File: src/rtl/stream_fork2_pkg.sv
// Shared definitions for the stream fork: default element width and FSM state encoding.
package stream_fork2_pkg;

  localparam int INT_N = 8;

  typedef enum logic [1:0] {
    IDLE = 2'd0,
    RUN  = 2'd1,
    DONE = 2'd2
  } fork_state_e;

endpackage

File: src/rtl/stream_fork2_fifo2.sv
// Small synchronous FIFO used once per fork branch; head reads as zero while empty.
module stream_fifo2 #(
  parameter int N     = 8,
  parameter int DEPTH = 2
) (
  input  logic         clk,
  input  logic         rst,
  input  logic         push,
  input  logic [N-1:0] push_data,
  input  logic         pop,
  output logic [N-1:0] head,
  output logic         full,
  output logic         empty
);

  localparam int AW = $clog2(DEPTH);
  localparam logic [AW:0] CNT_FULL = (AW+1)'(DEPTH);

  logic [N-1:0]  mem [DEPTH];
  logic [AW-1:0] wr_ptr;
  logic [AW-1:0] rd_ptr;
  logic [AW:0]   count;
  logic          do_push;
  logic          do_pop;

  assign full    = (count == CNT_FULL);
  assign empty   = (count == '0);
  assign do_push = push & ~full;
  assign do_pop  = pop & ~empty;
  assign head    = empty ? '0 : mem[rd_ptr];

  // Storage is left unreset; the empty gate on head hides stale contents.
  always_ff @(posedge clk) begin
    if (do_push) begin
      mem[wr_ptr] <= push_data;
    end
  end

  always_ff @(posedge clk or posedge rst) begin
    if (rst) begin
      wr_ptr <= '0;
      rd_ptr <= '0;
      count  <= '0;
    end else begin
      if (do_push) begin
        wr_ptr <= wr_ptr + 1'b1;
      end
      if (do_pop) begin
        rd_ptr <= rd_ptr + 1'b1;
      end
      if (do_push && !do_pop) begin
        count <= count + 1'b1;
      end else if (do_pop && !do_push) begin
        count <= count - 1'b1;
      end
    end
  end

endmodule

File: src/rtl/stream_fork2.sv
// Two-way stream fork: every accepted element is copied into two independent branch FIFOs.
//
//  state | meaning
//  IDLE  | waiting for a start request, n latched on in_valid
//  RUN   | accepting elements until n taken and both branches drained
//  DONE  | run complete, holding out_valid until out_ready
module stream_fork2
  import stream_fork2_pkg::*;
#(
  parameter int N     = INT_N,
  parameter int DEPTH = 2
) (
  input  logic         clk,
  input  logic         rst,
  input  logic         in_valid,
  output logic         in_ready,
  input  logic [N-1:0] n,
  output logic         out_valid,
  input  logic         out_ready,
  input  logic [N-1:0] sIn,
  input  logic         sIn_valid,
  output logic         sIn_ready,
  output logic [N-1:0] sOutA,
  output logic         sOutA_valid,
  input  logic         sOutA_ready,
  output logic [N-1:0] sOutB,
  output logic         sOutB_valid,
  input  logic         sOutB_ready
);

  fork_state_e  state;
  logic [N-1:0] remaining;
  logic         full_a, full_b;
  logic         empty_a, empty_b;
  logic         push;

  // All handshake outputs decode registered state only.
  assign in_ready    = (state == IDLE);
  assign out_valid   = (state == DONE);
  assign sIn_ready   = (state == RUN) && (remaining != '0) && !full_a && !full_b;
  assign push        = sIn_valid & sIn_ready;
  assign sOutA_valid = !empty_a;
  assign sOutB_valid = !empty_b;

  stream_fifo2 #(.N(N), .DEPTH(DEPTH)) u_fifo_a (
    .clk       (clk),
    .rst       (rst),
    .push      (push),
    .push_data (sIn),
    .pop       (sOutA_ready),
    .head      (sOutA),
    .full      (full_a),
    .empty     (empty_a)
  );

  stream_fifo2 #(.N(N), .DEPTH(DEPTH)) u_fifo_b (
    .clk       (clk),
    .rst       (rst),
    .push      (push),
    .push_data (sIn),
    .pop       (sOutB_ready),
    .head      (sOutB),
    .full      (full_b),
    .empty     (empty_b)
  );

  always_ff @(posedge clk or posedge rst) begin
    if (rst) begin
      state     <= IDLE;
      remaining <= '0;
    end else begin
      case (state)
        IDLE: begin
          if (in_valid) begin
            remaining <= n;
            state     <= (n != '0) ? RUN : DONE;
          end
        end
        RUN: begin
          if (push) begin
            remaining <= remaining - 1'b1;
          end
          if ((remaining == '0) && empty_a && empty_b) begin
            state <= DONE;
          end
        end
        DONE: begin
          if (out_ready) begin
            state <= IDLE;
          end
        end
        default: state <= IDLE;
      endcase
    end
  end

endmodule
File: config.mk
export PLATFORM = ihp-sg13g2
export DESIGN_NAME = stream_fork2
export DESIGN_NICKNAME = d
export VERILOG_FILES = /design/src/rtl/stream_fork2_pkg.sv /design/src/rtl/stream_fork2_fifo2.sv /design/src/rtl/stream_fork2.sv
export SDC_FILE = /design/constraint.sdc
export NUM_CORES = 1
export LEC_CHECK = 0
export BUFFER_PORTS_ARGS = -buffer_cell sg13g2_buf_2
export CORE_UTILIZATION = 51
export CTS_CLUSTER_DIAMETER = 80
export CTS_CLUSTER_SIZE = 7
export DETAILED_ROUTE_END_ITERATION = 10
export PLACE_DENSITY = 0.78
export SETUP_SLACK_MARGIN = 0.05
export SYNTH_ARGS = -nofsm -noshare
export SYNTH_HDL_FRONTEND = slang
export SYNTH_SLANG_ARGS = --single-unit
export TNS_END_PERCENT = 30
File: constraint.sdc
create_clock -name clk -period 1 [get_ports clk]
set_input_delay 0.15 -clock clk [delete_from_list [all_inputs] [get_ports clk]]
set_output_delay 0.15 -clock clk [all_outputs]
set_load 0.01 [all_outputs]
# After elaboration in Yosys (flattened, before gate mapping)
# Memory sizes are Yosys's and may differ from the RTL's.
# Index checks and enable logic that the tools add are counted.
[totals] input_bits=23 memories=2 ramBits=32 reg_bits=18 elab_cells=82
[op_classes] n_eq_ne=8 n_bitwise=9 muxes=18 add_sub_neg=9 reduce_logical=28
[memory_table] memory="u_fifo_a.mem" words=2 width=8 rd=1 rd_ports_with_merged_regs=0 write_ports=1 line="stream_fork2_fifo2.sv:19" text="logic [N-1:0] mem [DEPTH];"
[memory_table] memory="u_fifo_b.mem" words=2 width=8 rd=1 rd_ports_with_merged_regs=0 write_ports=1 line="stream_fork2_fifo2.sv:19"
[op_table] op="8-bit 2-to-1 mux" count=4
[op_table] op="2-bit 2-to-1 mux" count=8
[op_table] op="8-bit case mux with 2 select lines" count=1
[op_table] op="8-bit nonzero test" count=2
[op_table] op="1-bit logical AND" count=9
[op_table] op="1-bit zero test" count=8
[op_table] op="8-bit zero test" count=1
[op_table] op="8-bit by 1-bit subtractor with 8-bit output, second input constant" count=1
[op_table] op="2-bit == test, second input constant" count=3
[op_table] op="2-bit zero test" count=3
[op_table] op="2-bit by 1-bit inequality test with 1-bit output, second input constant" count=3
[op_table] op="2-bit case mux with 3 select lines" count=1
[op_table] op="3-bit AND reduction" count=2
[op_table] op="2-bit nonzero test" count=3
[op_table] op="1-bit bitwise AND" count=5
[op_table] op="1-bit adder, second input constant" count=4
[op_table] op="2-bit by 1-bit adder with 2-bit output, second input constant" count=2
[op_table] op="1-bit 2-to-1 mux" count=4
[op_table] op="1-bit NOT" count=4
[op_table] op="2-bit by 1-bit subtractor with 2-bit output, second input constant" count=2
[op_table] op="2-bit by 1-bit == test with 1-bit output, second input constant" count=1
[op_table] op="2-bit inequality test, second input constant" count=1

# Longest topological paths before layout
# Gate-level depths: netlist of the first run.
[depth] ltp_word=10 mapped_depth=6

# Modules after synthesis
# Synthesis of the first run repeated with hierarchy kept, for this count alone.
[hier_totals] cells_unflattened=263 area_unflattened_um2=4701.0
[by_module_without_submodules] module="stream_fifo2" cells_each=85 area_per_inst_um2=1716.4 n_inst=2
[by_module_without_submodules] module="stream_fork2" cells_each=93 area_per_inst_um2=1268.2 n_inst=1

# Least setup slack after synthesis of the first run
# No wires, ideal clock.
[synth_timing] kind="reg-to-reg" from="register u_fifo_a.count[0]" to="memory u_fifo_a.mem[0][0]" setup_slack_ns=-0.132 path_stages_with_launch=5 required_ns=0.878 arrival_time_ns=1.011 period_less_slack_ns=1.132 cell_sequence="dfrbpq_1 nand2b_2 nand3_1 nor3_2 mux2_1"
[synth_between] elab_chain_len=8 elab_cells_between_ends=9 classes_between="eq/ne: 1; mux: 2; bitwise: 3; reduce/logical: 3"
[synth_lines] element="start: declaration" line="stream_fork2_fifo2.sv:22" text="logic [AW:0] count;"
[synth_lines] element="start signal: assignment" line="stream_fork2_fifo2.sv:52" text="count <= count + 1'b1;"
[synth_lines] element="start signal: assignment" line="stream_fork2_fifo2.sv:54" text="count <= count - 1'b1;"
[synth_lines] element="2-bit == test *" line="stream_fork2_fifo2.sv:26" text="assign full = (count == CNT_FULL);"
[synth_lines] element="1-bit zero test" line="stream_fork2.sv:40" text="assign sIn_ready = (state == RUN) && (remaining != '0) && !full_a && !full_b;"
[synth_lines] element="1-bit logical AND (2 in series)" line="stream_fork2.sv:40"
[synth_lines] element="1-bit bitwise AND" line="stream_fork2.sv:41" text="assign push = sIn_valid & sIn_ready;"
[synth_lines] element="1-bit bitwise AND *" line="stream_fork2_fifo2.sv:28" text="assign do_push = push & ~full;"
[synth_lines] element="1-bit 2-to-1 mux *" line="stream_fork2_fifo2.sv:34" text="if (do_push) begin"
[synth_lines] element="1-bit 2-to-1 mux (implied by the code) *" line="stream_fork2_fifo2.sv:35" text="mem[wr_ptr] <= push_data;"
[synth_lines] element="end: declaration" line="stream_fork2_fifo2.sv:19"
# Mark *: on every way between the ends. The rest lies on a longest branch, timed or not.

# Worst setup path in the final report of the first run
[layout_timing] from="register remaining[2]" to="register u_fifo_b.count[1]"
[layout_between] elab_chain_len=9 elab_cells_between_ends=11 classes_between="mux: 1; bitwise: 2; reduce/logical: 8"
[layout_lines] element="start: declaration" line="stream_fork2.sv:32" text="logic [N-1:0] remaining;"
[layout_lines] element="start signal: assignment" line="stream_fork2.sv:75" text="remaining <= n;"
[layout_lines] element="start signal: assignment" line="stream_fork2.sv:81" text="remaining <= remaining - 1'b1;"
[layout_lines] element="8-bit nonzero test *" line="stream_fork2.sv:40"
[layout_lines] element="1-bit logical AND * (3 in series)" line="stream_fork2.sv:40"
[layout_lines] element="1-bit bitwise AND *" line="stream_fork2.sv:41"
[layout_lines] element="1-bit bitwise AND *" line="stream_fork2_fifo2.sv:28"
[layout_lines] element="1-bit zero test" line="stream_fork2_fifo2.sv:53" text="end else if (do_pop && !do_push) begin"
[layout_lines] element="1-bit logical AND" line="stream_fork2_fifo2.sv:53"
[layout_lines] element="2-bit nonzero test (no line)"
[layout_lines] element="end signal: assignment" line="stream_fork2_fifo2.sv:52"
[layout_lines] element="end signal: assignment" line="stream_fork2_fifo2.sv:54"
[layout_lines] element="end: declaration" line="stream_fork2_fifo2.sv:22"
# Marked as above.
# A chain may end at the register's enable or synchronous reset.

==> results by group, run 1 <==
Die
  – Die Ht: 130 um
  – Die area: 16900 um^2
  – Rows: 24
  – Die width: 130 um
  – Total core area: 8580 um^2
  – N_taps: 0
  – Starting density of the core: 53.5%
  – Top Ports: 44

Worst hold path
  – Hold WC Path Type: input pin to register

Logic synthesis
  – Post-synthesis sequential area ratio: 53.4%
  – Synth area leader: dfrbpq_1
  – Cells after synthesis: 248
  – Post-synth cell types: 27
  – Top post-synthesis cells by area: dfrbpq_1 53%, mux2_1 13%, a21oi_1 4.3%, nand2b_1 3.6%, nand2_1 3.3%
  – Primary FF master, synth: dfrbpq_1
  – Area of the mapped netlist: 4590 um^2
  – Seq cells post-synth: 50
  – YS warnings: 1
  – Syn_area_per_cell: 18.5 um^2
  – Yosys top cell area share: 53.4%

STA
  – Transition time of the tightest slew-check pin: 0.256 ns
  – Final setup margin: -0.156 ns
  – Final period utilization: 116%
  – Worst slew margin: 89.8%
  – RSZ-0062 raised after global routing: yes
  – Slew Limit Fails: 0
  – Setup TNS: -5.80 ns
  – Tmin final: 1.16 ns
  – Skew final: 0.00592 ns
  – Pins over their fanout limit: 0
  – Achievable Freq: 865 MHz
  – Final setup viols: 56
  – Final Hold Vio Count: 0

CTS
  – CTS Buf Count: 9
  – Htree depth: 3
  – Clock Sinks: 50
  – Root buffer cell: buf_4
  – CTS tree: done
  – Worst-path clk slew: 0.05 ns
  – Clock Tree Buf Depth: 2
  – Worst-Skew Late Latency: 0.23 ns

Detailed routing
  – Routed wire per std cell: 23.8 um
  – Metal3 wire len: 3.60 mm
  – Vias/cell: 5.52
  – Routed wl Metal4: 179 um
  – DRT Metal2 WL: 5.61 mm
  – DRC errors left: 0
  – Pre-antenna DRT Iters: 4
  – Vias: 2175
  – DRT Wirelength: 9.40 mm
  – Post-route ant nets: 0
  – 1st-iter DRT viols: 134

Final layout
  – Synthesis-to-layout area growth: 35.8%
  – Fin nets: 412
  – Diodes inserted: 0
  – Non-Filler Instances: 394
  – Layout cell share with drive strength beyond 1: 30.2%

GRT
  – First-pass GRT wire length: 15.1 mm
  – Largest net degree at the start of global routing: 9
  – Initial antenna violation count: 0
  – GRT Overall Usage: 7.84%
  – Number of global-route vias before repair: 2274
  – Final global-route overflow total: 0

Power and ir drop
  – Peak VDD IR: 15600 uV
  – P_leak: 191 nW
  – P per Cell Area: 1410 nW/um^2

Outcome
  – Status: finished, violations left
  – Violated checks: setup timing

Place
  – DP Wirelength: 6.99 mm
  – Placed instance count: 361
  – GPL Wtd Cong: 0.480
  – IO buf count: 43

Setup path
  – Critical Path Fanout Max: 4
  – Critical path class: register to register
  – FF-to-FF setup slack: -0.16 ns
  – CP Data Required Time: 1.09 ns
  – Worst setup EP type: register
  – Arr. time, crit path: 1.25 ns
  – Critical Path Source Type: register

Run
  – Max-cap viol count: 0
[sequential cells by signal (all words and copies together) (netlist names)]
name,count
remaining,8
u_fifo_b.rd_ptr,1
u_fifo_a.count,2
u_fifo_b.mem,16
u_fifo_b.wr_ptr,1
u_fifo_a.wr_ptr,1
u_fifo_a.mem,16
u_fifo_b.count,2
state,2
u_fifo_a.rd_ptr,1
[metal layers]
layer / global-route usage, % / vias up / part of all wire (%)
Metal5: 0 / - / 0
Metal1: - / 1162 / -
Metal3: 10.8 / 48 / 38
Metal4: 0 / 0 / 1.9
Metal2: 22.0 / 965 / 60
[worst max-delay path: stages, from the launching register on]
cell,delay (ns)
dfrbpq_2,0.19
nor4_2,0.18
buf_1,0.11
buf_1,0.07
a21o_1,0.16
buf_1,0.12
nor2_2,0.07
a221oi_1,0.13
[synth_stat cells (4+ instances only)]
cell type	count
buf_1	6
xor2_1	4
inv_1	8
nand2b_1	18
a21oi_1	22
mux2_1	33
o21ai_1	9
dfrbpq_1	50
nand3_1	8
nand4_1	5
nor2_1	19
a21o_1	5
nor4_1	4
a22oi_1	6
nand2_1	21
nor3_1	5
xnor2_1	6
[placed cells by master (no fill, tap or decap), drive strengths merged, types with 7 or more instances in the layout]
cell | netlist | routed
buf | 9 | 118
tiehi | 1 | 32
inv | 8 | 14
nor2 | 19 | 19
o21ai | 9 | 9
nand2 | 21 | 21
nor3 | 7 | 7
nand3 | 8 | 8
mux2 | 33 | 33
a21oi | 22 | 22
nand2b | 20 | 20
dfrbpq | 50 | 50
[through the flow]
| stage | cell area (um^2) | setup WS (ns) | utilization (%) | hold WS, ns | total power [W] |
|---|---|---|---|---|---|
| 2_1_floorplan | 4820 | -0.104 | - | 0.231 | 0.00617 |
| 4_1_cts | 6130 | -0.141 | 71.5 | 0.0673 | 0.00876 |
| 3_3_place_gp | 5580 | -0.184 | 65.0 | 0.301 | 0.00723 |
| 5_1_grt | 6230 | -0.265 | 72.7 | 0.0625 | 0.00931 |
| 3_5_place_dp | 5580 | -0.164 | 65.0 | 0.303 | 0.00735 |
| 6_report | 6230 | -0.156 | 72.7 | 0.0790 | 0.00880 |
[repair_timing]
action	in CTS	in global routing
pin swaps	16	2
setup buffers	12	5
hold buffers	0	0
endpoints found under the setup margin	67	69
gates resized for setup	54	12
[final timing paths]
| kind | start | endpoint | depth (start not counted) |
|---|---|---|---|
| setup / recovery | remaining[2]$_DFFE_PP0P_ | u_fifo_b.count[1]$_DFFE_PP0P_ | 7 |
| hold / removal | sOutA_ready | u_fifo_a.count[1]$_DFFE_PP0P_ | 2 |
| setup reg to reg | remaining[2]$_DFFE_PP0P_ | u_fifo_b.count[1]$_DFFE_PP0P_ | 7 |
| hold reg to reg | u_fifo_b.wr_ptr$_DFFE_PP0P_ | u_fifo_b.wr_ptr$_DFFE_PP0P_ | 1 |
| max in group asynchronous | rst | remaining[5]$_DFFE_PP0P_ | 3 |
| min in group asynchronous | rst | u_fifo_b.count[0]$_DFFE_PP0P_ | 2 |
[cell type report]
type | instances | area, um^2
Tie cell | 32 | 232
Inverter | 8 | 54.4
Clock inverter | 6 | 32.7
Multi-Input combinational cell | 180 | 2150
Timing Repair Buffer | 108 | 1160
Clock buffer | 10 | 138
Sequential cell | 50 | 2470
Fill cell | 394 | 2350
[report_power, final]
group          internal (W)  switching (W)
combinational       0.00201        0.00156
sequential          0.00403       0.000399
clock              0.000361       0.000445
total               0.00640        0.00240
[cell families after synthesis]
kind of cell	after synthesis	share of synthesized area [%]
DFF	50	53.4
AOI/OAI and AO/OA	45	9.88
xor gates and xnor gates	10	3.16
other	1	0.158
buffers and inverters	17	2.49
and+or+nand+nor	92	17.9
muxes	33	13.0
No activity file was read; power rests on OpenSTA's default activity.
==> inputs of run 2 (changes only) <==
- CORE_UTILIZATION: 51 -> 56
- PLACE_DENSITY: 0.78 -> 0.81
- clock period: 1 -> 1.1 ns (I/O delays scaled with it)
==> results by group, run 2 (same netlist as run 1, synthesis figures left out) <==
Outcome
  – Status: finished, violations left (unchanged)
  – Violated checks: setup timing (unchanged)

STA
  – Transition time of the tightest slew-check pin: 0.306 ns (was 0.256 ns)
  – Final Hold Vio Count: 0 (unchanged)
  – Tmin final: 1.24 ns
  – Final setup margin: -0.135 ns (was -0.156 ns)
  – Setup TNS: -0.793 ns (was -5.80 ns)
  – Slew Limit Fails: 0 (unchanged)
  – Worst slew margin: 87.8% (was 89.8%)
  – Final period utilization: 112%
  – Pins over their fanout limit: 0 (unchanged)
  – RSZ-0062 raised after global routing: yes (unchanged)
  – Final setup viols: 25 (was 56)
  – Achievable Freq: 809 MHz
  – Skew final: 0.00398 ns (was 0.00592 ns)

Place
  – GPL Wtd Cong: 0.480 (about the same)
  – IO buf count: 43 (unchanged)
  – Place WS: -0.0360 ns (was -0.164 ns)
  – DP Wirelength: 6.87 mm (was 6.99 mm)

Final layout
  – # fillers: 332 (was 394)
  – Commonest non-fill, non-tap cells in the layout: 48 x buf_2, 43 x dfrbpq_1, 33 x mux2_1 (was 51 x buf_2, 41 x dfrbpq_1, 40 x buf_1)
  – Layout cell share with drive strength beyond 1: 26.7% (was 30.2%)
  – Diodes inserted: 0 (unchanged)
  – Synthesis-to-layout area growth: 27.9% (was 35.8%)
  – Final core occ: 74.9% (was 72.7%)
  – Most common cell after layout, fill and taps aside: buf_2 (unchanged)
  – Biggest regs: u_fifo_a.mem x16, u_fifo_b.mem x16, remaining x8 (unchanged)
  – Fin nets: 389 (was 412)

Die
  – Rows: 23 (was 24)
  – Top Ports: 44 (unchanged)
  – Starting density of the core: 58.5% (was 53.5%)
  – Die width: 126 um (was 130 um)
  – Die Ht: 126 um (was 130 um)
  – Die area: 15800 um^2 (was 16900 um^2)
  – Total core area: 7850 um^2 (was 8580 um^2)
  – N_taps: 0 (unchanged)

Setup path
  – Critical Path Fanout Max: 2 (was 4)
  – Max stage delay cell, worst path: dfrbpq_2 (unchanged)
  – CP dominant cell by count: buf_2 (was buf_1)
  – CP Data Required Time: 0.94 ns (was 1.09 ns)
  – Arr. time, crit path: 1.07 ns (was 1.25 ns)
  – CP cell instances: nor4_2 > a21oi_2 > buf_2 > buf_8 > and3_1 > buf_2 (was nor4_2 > buf_1 > buf_1 > a21o_1 > buf_1 > nor2_2 > a221oi_1)
  – Critical Path Source Type: register (unchanged)
  – Worst setup EP type: primary output (was register)
  – Crit path largest cell delay: 0.20 ns (was 0.19 ns)
  – Critical path class: register to primary output (was register to register)

Detailed routing
  – Vias: 2126 (was 2175)
  – Routed wire per std cell: 24.5 um (was 23.8 um)
  – DRC errors left: 0 (unchanged)
  – Pre-antenna DRT Iters: 4 (unchanged)
  – DRT Wirelength: 9.09 mm (was 9.40 mm)
  – Vias/cell: 5.73 (was 5.52)
  – Post-route ant nets: 0 (unchanged)
  – 1st-iter DRT viols: 103 (was 134)

GRT
  – First-pass GRT wire length: 14.2 mm (was 15.1 mm)
  – Number of global-route vias before repair: 2190 (was 2274)
  – Largest net degree at the start of global routing: 9 (unchanged)
  – GRT Overall Usage: 8.25% (was 7.84%)
  – Final global-route overflow total: 0 (unchanged)
  – Initial antenna violation count: 0 (unchanged)

Power and ir drop
  – P per Cell Area: 1300 nW/um^2 (was 1410 nW/um^2)
  – Peak VDD IR: 10200 uV (was 15600 uV)
  – P_leak: 165 nW (was 191 nW)

CTS
  – CTS Buf Count: 9 (unchanged)
  – Clock Sinks: 50 (unchanged)
  – CTS hold repair buffers: 0 (unchanged)
  – Root buffer cell: buf_4 (unchanged)
  – Clock Tree Buf Depth: 2 (unchanged)
  – CTS tree: done (unchanged)
  – Htree depth: 3 (unchanged)
  – Worst-Skew Late Latency: 0.23 ns (about the same)
  – Worst-path clk slew: 0.05 ns (about the same)

Run
  – Max-cap viol count: 0 (unchanged)

Worst hold path
  – Hold WC Path Type: input pin to register (unchanged)
run 2: per-layer routing:
layer   wire length, um  up-vias  track usage, %
Metal1                -     1120               -
Metal2             5420      956            23.2
Metal3             3440       50            11.2
Metal4              234        0          0.0604
Metal5                0        -               0
run 2: what timing repair did:
| item | CTS | global route |
|---|---|---|
| setup endpoints to repair | 54 | 66 |
| resized for setup | 18 | 17 |
| pin swaps | 5 | 5 |
| setup buffers | 5 | 2 |
run 2: worst max-delay path, delay by kind of cell, from the launching register on:
| kind | cells | cell delay (ns) |
|---|---|---|
| compound gates | 1 | 0.11 |
| simple gates | 2 | 0.27 |
| buf+inv | 3 | 0.25 |
| flops | 1 | 0.20 |
run 2: final cells by class:
type | instances | area [um^2] | area share [%]
tie | 32 | 232 | 3.95
sequential | 50 | 2460 | 41.9
inverter | 8 | 43.5 | 0.741
timing repair buffer | 85 | 840 | 14.3
clock inverter | 6 | 32.7 | 0.556
multi-input combinational | 180 | 2120 | 36.2
clock buffer | 10 | 138 | 2.35
run 2: power breakdown:
| part | total [W] | internal [W] | switching, W |
|---|---|---|---|
| registers | 0.00406 | 0.00366 | 0.000401 |
| clock network | 0.000731 | 0.000328 | 0.000402 |
| logic | 0.00285 | 0.00156 | 0.00130 |
| total | 0.00764 | 0.00554 | 0.00210 |
run 2: through the flow:
stage	power, W	hold slack (ns)	instance area (um^2)	instances
finish	0.00764	0.0901	5870	371
global route	0.00805	0.0639	5870	371
CTS	0.00754	0.0838	5800	371
detailed placement	0.00674	0.296	5520	350
global placement	0.00662	0.301	5520	350
floorplan	0.00561	0.246	4820	279
run 2: path summary, 6_finish.rpt:
| kind | start | to | slack [ns] | cells past startpoint |
|---|---|---|---|---|
| max | remaining[7]$_DFFE_PP0P_ | sIn_ready | -0.14 | 6 |
| min | sOutB_ready | u_fifo_b.count[1]$_DFFE_PP0P_ | 0.09 | 2 |
| max reg2reg | remaining[7]$_DFFE_PP0P_ | remaining[2]$_DFFE_PP0P_ | -0.07 | 6 |
| min reg2reg | u_fifo_b.wr_ptr$_DFFE_PP0P_ | u_fifo_b.wr_ptr$_DFFE_PP0P_ | 0.31 | 1 |
| max in group asynchronous | rst | u_fifo_b.wr_ptr$_DFFE_PP0P_ | 0.62 | 3 |
| min in group asynchronous | rst | remaining[0]$_DFFE_PP0P_ | 0.18 | 2 |
